`config.mk`:
```
export PLATFORM = asap7
export DESIGN_NAME = conversor_sinal_bcd
export DESIGN_NICKNAME = d
export VERILOG_FILES = /design/src/rtl/conversor_sinal_bcd_pkg.sv /design/src/rtl/conversor_sinal_bcd_ajuste_bcd.sv /design/src/rtl/conversor_sinal_bcd.sv
export SDC_FILE = /design/constraint.sdc
export NUM_CORES = 1
export LEC_CHECK = 0
export BUFFER_PORTS_ARGS = -buffer_cell BUFx4_ASAP7_75t_R
export CORE_MARGIN = 1.5
export CORE_UTILIZATION = 53
export CORNER = TC
export CTS_CLUSTER_DIAMETER = 5
export CTS_CLUSTER_SIZE = 30
export DETAILED_ROUTE_END_ITERATION = 8
export GPL_ROUTABILITY_DRIVEN = 0
export MAX_ROUTING_LAYER = M5
export PLACE_DENSITY_LB_ADDON = 0.1
export SLEW_MARGIN = 20
export SYNTH_ARGS = -nofsm -noshare
export SYNTH_HDL_FRONTEND = slang
export SYNTH_HIERARCHICAL = 1
export SYNTH_MINIMUM_KEEP_SIZE = 0
export SYNTH_SLANG_ARGS = --single-unit
```
`constraint.sdc`:
```
# times in ps, capacitances in fF
create_clock -name clk -period 235 [get_ports clk]
set_input_delay 47 -clock clk [delete_from_list [all_inputs] [get_ports clk]]
set_output_delay 47 -clock clk [all_outputs]
set_load 10 [all_outputs]
```
`src/rtl/conversor_sinal_bcd_pkg.sv`:
```
// Shared types and constants for the signed/unsigned 8-bit to 3-digit BCD converter.
package conversor_sinal_bcd_pkg;

  localparam int LARGURA_DADO = 8;
  localparam int N_DIGITOS    = 3;
  localparam int LARGURA_BCD  = 4 * N_DIGITOS;

  // Index of the last double-dabble iteration (8 shifts, counter 0..7)
  localparam logic [2:0] ULTIMA_ITERACAO = 3'd7;

  typedef enum logic [1:0] {
    OCIOSO   = 2'd0,
    CONVERTE = 2'd1,
    FIM      = 2'd2
  } estado_t;

endpackage

```
`src/rtl/conversor_sinal_bcd_ajuste_bcd.sv`:
```
// Double-dabble nibble correction: adds 3 to a BCD digit that is 5 or more.
module ajuste_bcd
  import conversor_sinal_bcd_pkg::*;
(
  input  logic [3:0] valor_i,
  output logic [3:0] valor_o
);

  assign valor_o = (valor_i >= 4'd5) ? (valor_i + 4'd3) : valor_i;

endmodule

```
`src/rtl/conversor_sinal_bcd.sv`:
```
// Iterative sign-magnitude BCD converter, one double-dabble step per clock.
// States: OCIOSO = idle, waits for start | CONVERTE = shifting | FIM = pronto pulse.
module conversor_sinal_bcd
  import conversor_sinal_bcd_pkg::*;
(
  input  logic                    clk,
  input  logic                    rst,
  input  logic                    start,
  input  logic [LARGURA_DADO-1:0] entrada,
  input  logic                    modo_signed,
  output logic                    sinal,
  output logic [3:0]              centenas,
  output logic [3:0]              dezenas,
  output logic [3:0]              unidades,
  output logic                    ocupado,
  output logic                    pronto
);

  estado_t                 estado_q;
  logic                    negativo_q;
  logic [LARGURA_DADO-1:0] mag_q, mag_d;
  logic [LARGURA_BCD-1:0]  bcd_q, bcd_d, bcd_ajustado;
  logic [2:0]              cnt_q;
  logic                    sinal_q, ocupado_q, pronto_q;
  logic [3:0]              centenas_q, dezenas_q, unidades_q;
  logic                    negativo_entrada;

  for (genvar i = 0; i < N_DIGITOS; i++) begin : g_ajuste
    ajuste_bcd u_ajuste (
      .valor_i (bcd_q[4*i +: 4]),
      .valor_o (bcd_ajustado[4*i +: 4])
    );
  end

  // The hundreds digit never exceeds 2, so the bit shifted out is always 0
  always_comb begin
    bcd_d = '0;
    mag_d = '0;
    {bcd_d, mag_d} = {bcd_ajustado, mag_q} << 1;
  end

  assign negativo_entrada = modo_signed & entrada[LARGURA_DADO-1];

  always_ff @(posedge clk or posedge rst) begin
    if (rst) begin
      estado_q   <= OCIOSO;
      negativo_q <= 1'b0;
      mag_q      <= '0;
      bcd_q      <= '0;
      cnt_q      <= '0;
      sinal_q    <= 1'b0;
      centenas_q <= '0;
      dezenas_q  <= '0;
      unidades_q <= '0;
      ocupado_q  <= 1'b0;
      pronto_q   <= 1'b0;
    end else begin
      case (estado_q)
        OCIOSO: begin
          if (start) begin
            negativo_q <= negativo_entrada;
            // -0x80 wraps to 0x80, which is exactly magnitude 128
            mag_q      <= negativo_entrada ? (~entrada + 8'd1) : entrada;
            bcd_q      <= '0;
            cnt_q      <= '0;
            ocupado_q  <= 1'b1;
            estado_q   <= CONVERTE;
          end
        end
        CONVERTE: begin
          bcd_q <= bcd_d;
          mag_q <= mag_d;
          cnt_q <= cnt_q + 3'd1;
          if (cnt_q == ULTIMA_ITERACAO) begin
            sinal_q    <= negativo_q;
            centenas_q <= bcd_d[11:8];
            dezenas_q  <= bcd_d[7:4];
            unidades_q <= bcd_d[3:0];
            pronto_q   <= 1'b1;
            estado_q   <= FIM;
          end
        end
        FIM: begin
          pronto_q  <= 1'b0;
          ocupado_q <= 1'b0;
          estado_q  <= OCIOSO;
        end
        default: begin
          pronto_q  <= 1'b0;
          ocupado_q <= 1'b0;
          estado_q  <= OCIOSO;
        end
      endcase
    end
  end

  assign sinal    = sinal_q;
  assign centenas = centenas_q;
  assign dezenas  = dezenas_q;
  assign unidades = unidades_q;
  assign ocupado  = ocupado_q;
  assign pronto   = pronto_q;

endmodule

```
* Yosys cells after proc, flatten, opt, wreduce, memory -nomap -nowiden
Cells that the tools add are included.
** Cells by class
- Add/subtract/negate cells :: 5
- Order comparisons :: 3
- Equal/unequal tests :: 4
- Multiplexer cells :: 17
- Bitwise gates (word level) :: 4
- Reductions and logical operators :: 8
** Operator list (count)
- $pmux 12 s2 :: 1
- $mux 8 :: 2
- $pmux 8 s2 :: 1
- $ge 4x3->1 const B :: 3
- $mux 12 :: 1
- $reduce_and 2->1 :: 6
- $add 4x2->4 const B :: 2
- $add 8x1->8 const B :: 1
- $mux 4 :: 2
- $not 8->8 :: 1
- $mux 3 :: 2
- $pmux 3 s2 :: 1
- $mux 2 :: 2
- $ne 2x2->1 const B :: 2
- $pmux 1 s2 :: 2
- $pmux 2 s2 :: 1
- $add 3x1->3 const B :: 1
- $add 3x2->3 const B :: 1
- $eq 3x3->1 const B :: 1
- $eq 2x1->1 const B :: 1
- $logic_not 2->1 :: 1
- $mux 1 :: 2
- $not 1->1 :: 2
- $reduce_bool 2->1 :: 1
- $and 1x1->1 :: 1
** Word-level totals
- Register bits after elaboration :: 41
- Bits of input ports :: 12
- Output and inout port bits :: 15
- Logic and storage cells :: 52

* Depth between registers and ports, before layout
Gate-level depths: netlist (run 1).
- Depth after elaboration :: 5
- Depth in mapped cells :: 6
- Mapped depth without buffers :: 6

* By module
The synthesis (run 1) kept the hierarchy.
** By module, submodules not included
- conversor_sinal_bcd :: instances 1, cells each 189, area an instance 29.058 um^2, sequential area each 15.542 um^2
- ajuste_bcd :: instances 3, cells each 13, area an instance 1.283 um^2, sequential area each 0.000 um^2

* Least setup slack after synthesis (run 1)
OpenSTA, ideal clock, no wires.
- Kind :: reg2reg
- From :: reg estado_q[1]
- To :: reg sinal_q (netlist: sinal)
- Setup time :: 24.1 ps
- Arrival time :: 205.8 ps
- Required time :: 210.9 ps
- Slack :: 5.0 ps
- Cell stages (with the launch flop) :: 7
- Path buffers :: 2
- Period minus slack after synthesis :: 230.0 ps
- Path through :: DFFASRHQNx1 BUFx4f INVx2 OR5x2 BUFx6f AND2x2 AOI21x1
** Between the ends
- Cells in the longest elaborated chain, start to end :: 2
** Ends and longest elaborated chain
- start: declaration :: line conversor_sinal_bcd.sv:19 : estado_t estado_q;
- start signal: assignment :: line conversor_sinal_bcd.sv:46 : estado_q <= OCIOSO;
- start signal: assignment :: line conversor_sinal_bcd.sv:67 : estado_q <= CONVERTE;
- start signal: assignment :: line conversor_sinal_bcd.sv:80 : estado_q <= FIM;
- $eq 2x1->1 :: line conversor_sinal_bcd.sv:58 : case (estado_q)
- $reduce_and 2->1 (no source line)
- end signal: assignment :: line conversor_sinal_bcd.sv:75 : sinal_q <= negativo_q;
- end: declaration :: line conversor_sinal_bcd.sv:24 : logic sinal_q, ocupado_q, pronto_q;
No other way between the ends.
A chain may end at the register's enable or synchronous reset.

* Final worst setup path (run 1)
- From :: reg estado_q[0]
- To :: reg dezenas_q[3] (netlist: dezenas[3])
** Between the ends
- Cells in the longest elaborated chain, start to end :: 2
** Ends and longest elaborated chain
- $eq 2x1->1 :: line conversor_sinal_bcd.sv:58
- $reduce_and 2->1 (no source line)
- end signal: assignment :: line conversor_sinal_bcd.sv:77 : dezenas_q <= bcd_d[7:4];
- end: declaration :: line conversor_sinal_bcd.sv:25 : logic [3:0] centenas_q, dezenas_q, unidades_q;
No other way between the ends.

==> results of run 1 <==
[layout make-up]
cell class                      count  area, sq um  area share (%)
Sequential cell                    41         15.5            39.1
Multi-Input combinational cell    131         14.0            35.3
Timing Repair Buffer               43         4.14            10.4
Inverter                           42         1.94            4.88
Tie cell                           41         1.79            4.51
Tap cell                           56         1.63            4.11
Clock buffer                        7        0.612            1.54
Clock inverter                      1       0.0729           0.183
[power groups by stage]
stage	registers (mW)	clock network, mW	logic (mW)
floorplan	0.393	0	0.620
finish	0.389	0.107	0.748
detailed placement	0.396	0	0.746
global route	0.394	0.114	0.780
CTS	0.389	0.109	0.748
global placement	0.395	0	0.738
[cells in the final DEF (no fill, tap or decap)]
| master | n |
|---|---|
| BUFx8 | 1 |
| AOI21x1 | 5 |
| BUFx3 | 17 |
| AND3x1 | 8 |
| BUFx2 | 6 |
| AOI221x1 | 1 |
| INVx2 | 5 |
| INVx3 | 2 |
| AO32x1 | 12 |
| NAND2x1 | 2 |
| OAI22x1 | 3 |
| OR3x1 | 1 |
| AO221x1 | 2 |
| XOR2x2 | 5 |
| OA211x2 | 10 |
| OR5x2 | 1 |
| AND2x2 | 5 |
| INVx1 | 36 |
| OAI21x1 | 10 |
| AO21x2 | 3 |
| BUFx4 | 26 |
| TIEHIx1 | 41 |
| DFFASRHQNx1 | 41 |
| OR5x1 | 2 |
| XNOR2x2 | 3 |
| NOR2x1 | 12 |
| OA21x2 | 21 |
| AO21x1 | 11 |
| OR4x1 | 3 |
| OR2x2 | 11 |
[worst paths after layout]
check	start	slack (ps)	to
min in group asynchronous	rst	34	dezenas[2]
worst max-delay path	estado_q[0]	6	dezenas[3]
worst max register to register	estado_q[0]	6	dezenas[3]
worst min-delay path	entrada[7]	33	negativo_q
max in group asynchronous	rst	161	cnt_q[0]
worst min register to register	mag_q[2]	54	mag_q[2]
[flip-flops by register name, indices dropped and copies added (netlist names)]
name        cells
bcd_q          12
mag_q           8
centenas        4
dezenas         4
unidades        4
cnt_q           3
estado_q        2
negativo_q      1
ocupado         1
pronto          1
sinal           1
[layer usage]
layer  routed length, um  global-route usage, %  part of all wire [%]
M7                     0                      -                     0
M6                     0                      -                     0
M5                    13                   1.68                   2.3
M4                    39                   1.89                   6.9
M3                   283                   12.2                    50
M2                   227                   12.9                    40
[what timing repair did]
action | CTS | global route
setup buffers | 0 | 1
resized for setup | 0 | 0
setup endpoints to repair | 0 | 3
[tightest hold or removal path, cell delays in order]
cell     delay, ps
BUFx4           26
AND3x1          17
INVx1            8
OAI21x1          7
==> impl_metrics.yaml, run 1 <==
status:
  status: "complete, no violations"
floorplan:
  io_pins: 27
  initial_utilization_pct: 55.2
  num_rows: 28
  dieHeight_um: 10.8
  fp.dieW_um: 10.8
  die_area_sq_um: 118
  core_sq_um: 59.2
finish:
  nFillCells: 350
  diodes: 0
  postLayoutCellArea_sq_um: 39.8
  syn2layout_area_growth_pct: 21.7
  drive_gt1_share_pct: 37.9
  final_core_util_pct: 67.2
  nets: 317
  final_cells: 362
pwr:
  power_density_nw_per_um2: 31300
  power.switching_uw: 539
  seqPwrFrac_pct: 31.2
  p_sw_share_pct: 43.3
  p_int_uw: 704
  clock_power_share_pct: 8.6
  total_power_mw: 1.24
  combPwrFrac_pct: 60.1
  leakage_nw: 26.8
  vdd.ir_drop.worst_v: 0.00515
synthesis:
  syn_area_per_cell_sq_um: 0.145
  netlist_instances: 226
  yosys_warnings: 35
  syn_area_sq_um: 32.7
routing:
  dr.first_iter.drc_count: 35
  drc: 0
  ant_nets: 0
  first_pass_iters: 4
  finalWirelength_um: 564
  avgRoutedWirePerCell_um: 1.56
  via_per_inst: 6.23
  vias: 2256
global_route:
  grt_pass1_wl_um: 949
  grt_overflow: 0
  grt_use_total_pct: 7.70
  grt_max_degree: 42
  first_global_vias: 2068
timing:
  setup-tns-final_ps: 0
  skew_ps: 5.09
  worst_hold_slack_ps: 33.5
  rsz0062_at_grt: "no"
  report.final.hold_viol_count: 0
  fin_crit_ps: 229
  slew_violations: 0
  fmax_mhz: 4370
  slew_headroom_pct: 59.2
  tightest_slew_ps: 131
  finalCritPeriodShare_pct: 97.4
  fin_ws_ps: 5.99
  setup_viol: 0
clock_network:
  clk_pin_slew_ps: 36
  cts_sinks: 41
  clock_path_buffers: 2
  cts_hold_buf: 0
  cts_root_buf: "BUFx2"
  htreeDepth: 2
  clk_latency_ps: 53
  cts_buffers: 5
  tritoncts: "built"
worst_setup_path:
  endpoint_kind: "flop"
  cp_slowest_cell: "DFFASRHQNx1"
  cp_top_family: "simple AND/OR/NAND/NOR gates"
  worstPathArrival_ps: 281
  ff2ff_path_depth: 4
  crit_buf_inv: 1
  path_depth: 4
  cp.required_ps: 287
  crit_path_max_incr_delay_ps: 76
  critPathKind: "reg -> reg"
  cp_cell_sequence: "OR5x2, BUFx3, OR2x2, OA21x2"
  cp-start-kind: "flop"
  critPathMaxFanout: 11
place:
  dp.cells: 353
  placed_area_sq_um: 39.0
  detailedPlacementHpwl_um: 413
  dp_slack_ps: -12.2
  port_buffers: 26
job:
  drv_cap: 0
min_path:
  min_path_cells: 4
  hold_path.class: "in -> reg"
Power figures use the tool's default switching activity.
==> run 2, diff against run 1 <==
- CORE_UTILIZATION: 53 -> 55
- CTS_BUF_LIST: not set -> BUFx8_ASAP7_75t_R
- PLACE_DENSITY: not set -> 0.8
- PLACE_DENSITY_LB_ADDON: 0.1 -> not set
==> run 2 against run 1 <==
Against the previous run:
- worst setup slack got worse by 0.21 ps
- final area up 1.5%
- first-iteration DRC count grew 23%
- worst hold slack improved by 11 ps
- register-to-register slack about the same
- count of clock-buffer cells in the layout decreased by 2
- sequential share of layout area fell by 0.59 points
- largest cell class unchanged
- largest power group unchanged
- highest routed layer unchanged
==> impl_metrics.yaml, run 2 (synthesis gave the netlist of run 1 again) <==
routing:
  via_per_inst: 6.39
  first_pass_iters: 3
  avgRoutedWirePerCell_um: 1.58
  ant_nets: 0
  finalWirelength_um: 577
  dr.first_iter.drc_count: 43
  drc: 0
  vias: 2334
pwr:
  vdd.ir_drop.worst_v: 0.00649
  leakage_nw: 28.0
  total_power_mw: 1.29
  power_density_nw_per_um2: 32000
finish:
  largest_register_ffs: 12
  drive_gt1_share_pct: 38.2
  syn2layout_area_growth_pct: 23.6
  diodes: 0
  reg_top3: "bcd_q: 12 flops, mag_q: 8 flops"
  largest-register: "bcd_q"
  final_cell_mix: "DFFASRHQNx1, TIEHIx1, INVx1"
  nFillCells: 305
  nets: 320
worst_setup_path:
  worstPathArrival_ps: 272
  r2r_setup_slack_ps: 6
  endpoint_kind: "flop"
  critPathKind: "reg -> reg"
  rr_startpoint: "estado_q[1]"
  crit_buf_inv: 2
  cp-start-kind: "flop"
  critPathMaxFanout: 24
  cp_slowest_cell: "DFFASRHQNx1"
  cp.required_ps: 278
  cp_top_family: "compound AO/OA/AOI/OAI gates"
  path_depth: 5
  crit_end: "cnt_q[1]"
  crit_top_cell: "BUFx3"
  timing.rr.end: "cnt_q[1]"
  worstSetupStartpoint: "estado_q[1]"
  crit_path_max_incr_delay_ps: 64
  cp_cell_sequence: "BUFx3, OAI21x1, BUFx3, AO21x1, OA21x2"
  ff2ff_path_depth: 5
min_path:
  hold_path.class: "in -> reg"
  hold_start: "entrada[7]"
floorplan:
  core_sq_um: 58.0
  io_pins: 27
  num_rows: 28
  die_area_sq_um: 115
  initial_utilization_pct: 56.3
  dieHeight_um: 10.7
  fp.dieW_um: 10.7
timing:
  setup-tns-final_ps: 0
  tightest_slew_ps: 124
  slew_violations: 0
  skew_ps: 2.10
  setup_viol: 0
  rsz0062_at_grt: "no"
  fmax_mhz: 4360
  slew_headroom_pct: 61.1
  fin_crit_ps: 229
  worst_hold_slack_ps: 44.1
  finalCritPeriodShare_pct: 97.5
  report.final.hold_viol_count: 0
clock_network:
  clk_pin_slew_ps: 16
  tritoncts: "built"
  cts_root_buf: "BUFx8"
  clock_path_buffers: 2
  clk_latency_ps: 48
  cts_sinks: 41
  cts_hold_buf: 0
  htreeDepth: 2
  cts_buffers: 5
status:
  status: "complete, no violations"
place:
  port_buffers: 26
  detailedPlacementHpwl_um: 430
global_route:
  grt_overflow: 0
  first_global_vias: 2171
  grt_max_degree: 42
  grt_use_total_pct: 8.40
  grt_pass1_wl_um: 960
job:
  drv_cap: 0
[run 2: cell type report]
type | instances | area [sq um] | share of cell area [%]
sequential | 41 | 15.5 | 38.5
multi-input combinational | 131 | 14.0 | 34.7
timing repair buffer | 46 | 4.40 | 10.9
inverter | 42 | 1.94 | 4.80
tie | 41 | 1.79 | 4.44
tap | 56 | 1.63 | 4.04
clock buffer | 5 | 0.875 | 2.17
clock inverter | 3 | 0.160 | 0.397
[run 2: worst min-delay path by stage]
stage / slack, ps / endpoint / depth (start not counted)
2_1_floorplan: 54 / mag_q[2] / 1
3_3_place_gp: 57 / mag_q[1] / 1
3_5_place_dp: 57 / mag_q[1] / 1
4_1_cts: 44 / negativo_q / 4
5_1_grt: 44 / negativo_q / 4
6_report: 44 / negativo_q / 4
[run 2: power breakdown]
group	switching, mW	internal [mW]
combinational	0.432	0.324
clock	0.0688	0.0754
sequential	0.0456	0.345
total	0.547	0.745
[run 2: worst min-delay path: stages]
cell     delay, ps
BUFx4           26
AND3x1          17
INVx1            8
OAI21x1          8
[run 2: repair_timing]
item	4_1_cts	5_1_grt
setup buffers	0	1
gates resized for setup	0	0
setup endpoints to repair	0	12
[run 2: layer usage]
layer  share of wire (%)  routed length [um]  global-route usage (%)
M7                     0                   0                       -
M6                     0                   0                       -
M4                   7.5                  43                    2.01
M3                    55                 319                    14.3
M5                   1.9                  11                    1.63
M2                    35                 203                    13.1
[run 2: per-stage QoR]
step | utilization, % | instance area, sq um | cells | setup slack [ps]
finish | 69.6 | 40.4 | 365 | 5.78
global route | 69.6 | 40.4 | 365 | 2.56
CTS | 69.5 | 40.3 | 364 | 2.48
detailed placement | 67.7 | 39.2 | 356 | -10.0
global placement | 67.7 | 39.2 | 356 | -8.11
floorplan | - | 34.4 | 266 | 5.01
==> run 3, diff against run 2 <==
- CORE_UTILIZATION: 55 -> 60
- PLACE_DENSITY: 0.8 -> not set
- PLACE_DENSITY_LB_ADDON: not set -> 0.05
- clock period: 235 -> 260 ps (I/O delays scaled with it)
==> run 3 against run 2 <==
Against the previous run:
- global-route usage fell by 0.11 points
- largest power group unchanged
- combinational power down 12%
- clock skew rose by 0.80 ps
- utilization rose by 6.9 points
- fmax decreased by 3.6%
- die area is 6.0% lower
- critical path type unchanged
- flip-flop and latch count stayed put
- first-iteration DRC count is 130% higher
- sequential share of layout area up 0.90 points
- sequential power decreased by 9.2%
- critical path depth is 1 lower
==> impl_metrics.yaml, run 3 (synthesis gave the netlist of run 1 again) <==
clock_network:
  cts_sinks: 41
  clock_path_buffers: 2
  cts_root_buf: "BUFx8"
  cts_setup_buffers: 0
  tritoncts: "built"
  clk_pin_slew_ps: 16
  cts_hold_buf: 0
  clk_latency_ps: 48
  cts_buffers: 5
  htreeDepth: 2
  cts_resized: 0
worst_setup_path:
  cp.required_ps: 302
  endpoint_kind: "flop"
  worstPathArrival_ps: 280
  rr_startpoint: "cnt_q[2]"
  critPathMaxFanout: 9
  cp-start-kind: "flop"
  critPathKind: "reg -> reg"
  worstSetupStartpoint: "cnt_q[2]"
  r2r_setup_slack_ps: 22
pwr:
  vdd.ir_drop.worst_v: 0.00574
  leakage_nw: 26.8
  power_density_nw_per_um2: 29700
global_route:
  grt_pass1_wl_um: 920
  grt_overflow: 0
  grt_use_total_pct: 8.29
  grt_max_degree: 42
  first_global_vias: 2077
timing:
  skew_ps: 2.90
  slew_violations: 0
  report.final.hold_viol_count: 0
  slew_headroom_pct: 61.3
  fin_crit_ps: 238
  tightest_slew_ps: 124
  finalCritPeriodShare_pct: 91.5
  rsz0062_at_grt: "no"
  fmax_mhz: 4200
  setup-tns-final_ps: 0
  setup_viol: 0
job:
  drv_cap: 0
floorplan:
  fp.dieW_um: 10.4
  io_pins: 27
  core_sq_um: 51.6
  die_area_sq_um: 108
  num_rows: 26
  initial_utilization_pct: 63.3
  dieHeight_um: 10.4
routing:
  avgRoutedWirePerCell_um: 1.56
  m4_length_um: 42
  via_per_inst: 6.54
  wl_m3_um: 268
  ant_nets: 0
  drc: 0
  wl_m2_um: 216
  finalWirelength_um: 543
  dr.first_iter.drc_count: 98
  top_layer: "M5"
  vias: 2281
  first_pass_iters: 3
finish:
  syn2layout_area_growth_pct: 20.8
  largest_register_ffs: 12
  final_core_util_pct: 76.5
  drive_gt1_share_pct: 36.0
  diodes: 0
  nets: 308
  reg_top3: "bcd_q: 12 flops, mag_q: 8 flops"
  final_cell_mix: "DFFASRHQNx1, TIEHIx1, INVx1"
  largest-register: "bcd_q"
min_path:
  hold_start: "entrada[3]"
  hold_path.class: "in -> reg"
place:
  port_buffers: 26
  detailedPlacementHpwl_um: 389
status:
  status: "complete, no violations"
## run 3: cell type report
class                           instances  area (sq um)
Inverter                               42          1.94
Timing Repair Buffer                   34          3.35
Fill cell                             266          12.1
Multi-Input combinational cell        131          14.0
Sequential cell                        41          15.5
Tap cell                               52          1.52
Tie cell                               41          1.79
Clock inverter                          1        0.0583
Clock buffer                            7          1.22
## run 3: critical path, cell delays in order (launching register included)
cell	delay, ps
DFFASRHQNx1	74
OR5x2	78
BUFx3	35
OR2x2	26
OA21x2	17
## run 3: power breakdown
part           internal, mW  switching (mW)
logic                 0.280           0.383
registers             0.312          0.0430
clock network        0.0921          0.0618
total                 0.684           0.487
## run 3: path summary, 6_finish.rpt
| check | end | cells after the start |
|---|---|---|
| setup / recovery | dezenas[3] | 4 |
| hold / removal | mag_q[3] | 3 |
| setup reg to reg | dezenas[3] | 4 |
| hold reg to reg | mag_q[1] | 1 |
| max in group asynchronous | bcd_q[1] | 3 |
| min in group asynchronous | unidades[3] | 3 |
## run 3: routing by layer
metal | GRT usage, % | vias up
M7 | - | -
M5 | 2.18 | 0
M4 | 1.59 | 16
M3 | 12.3 | 132
M1 | - | 867
M2 | 15.1 | 1266
M6 | - | 0
## run 3: stage by stage
| step | setup WS [ps] | hold slack, ps | instance area [sq um] | instances | power [mW] |
|---|---|---|---|---|---|
| 6_report | 22.1 | 45.9 | 39.5 | 349 | 1.17 |
| 5_1_grt | 18.0 | 45.2 | 39.5 | 349 | 1.21 |
| 4_1_cts | 24.4 | 46.1 | 39.5 | 349 | 1.17 |
| 3_5_place_dp | 3.39 | 56.7 | 38.2 | 341 | 1.02 |
| 3_3_place_gp | 3.69 | 56.0 | 38.2 | 341 | 1.02 |
| 2_1_floorplan | 30.0 | 53.9 | 34.4 | 266 | 0.916 |
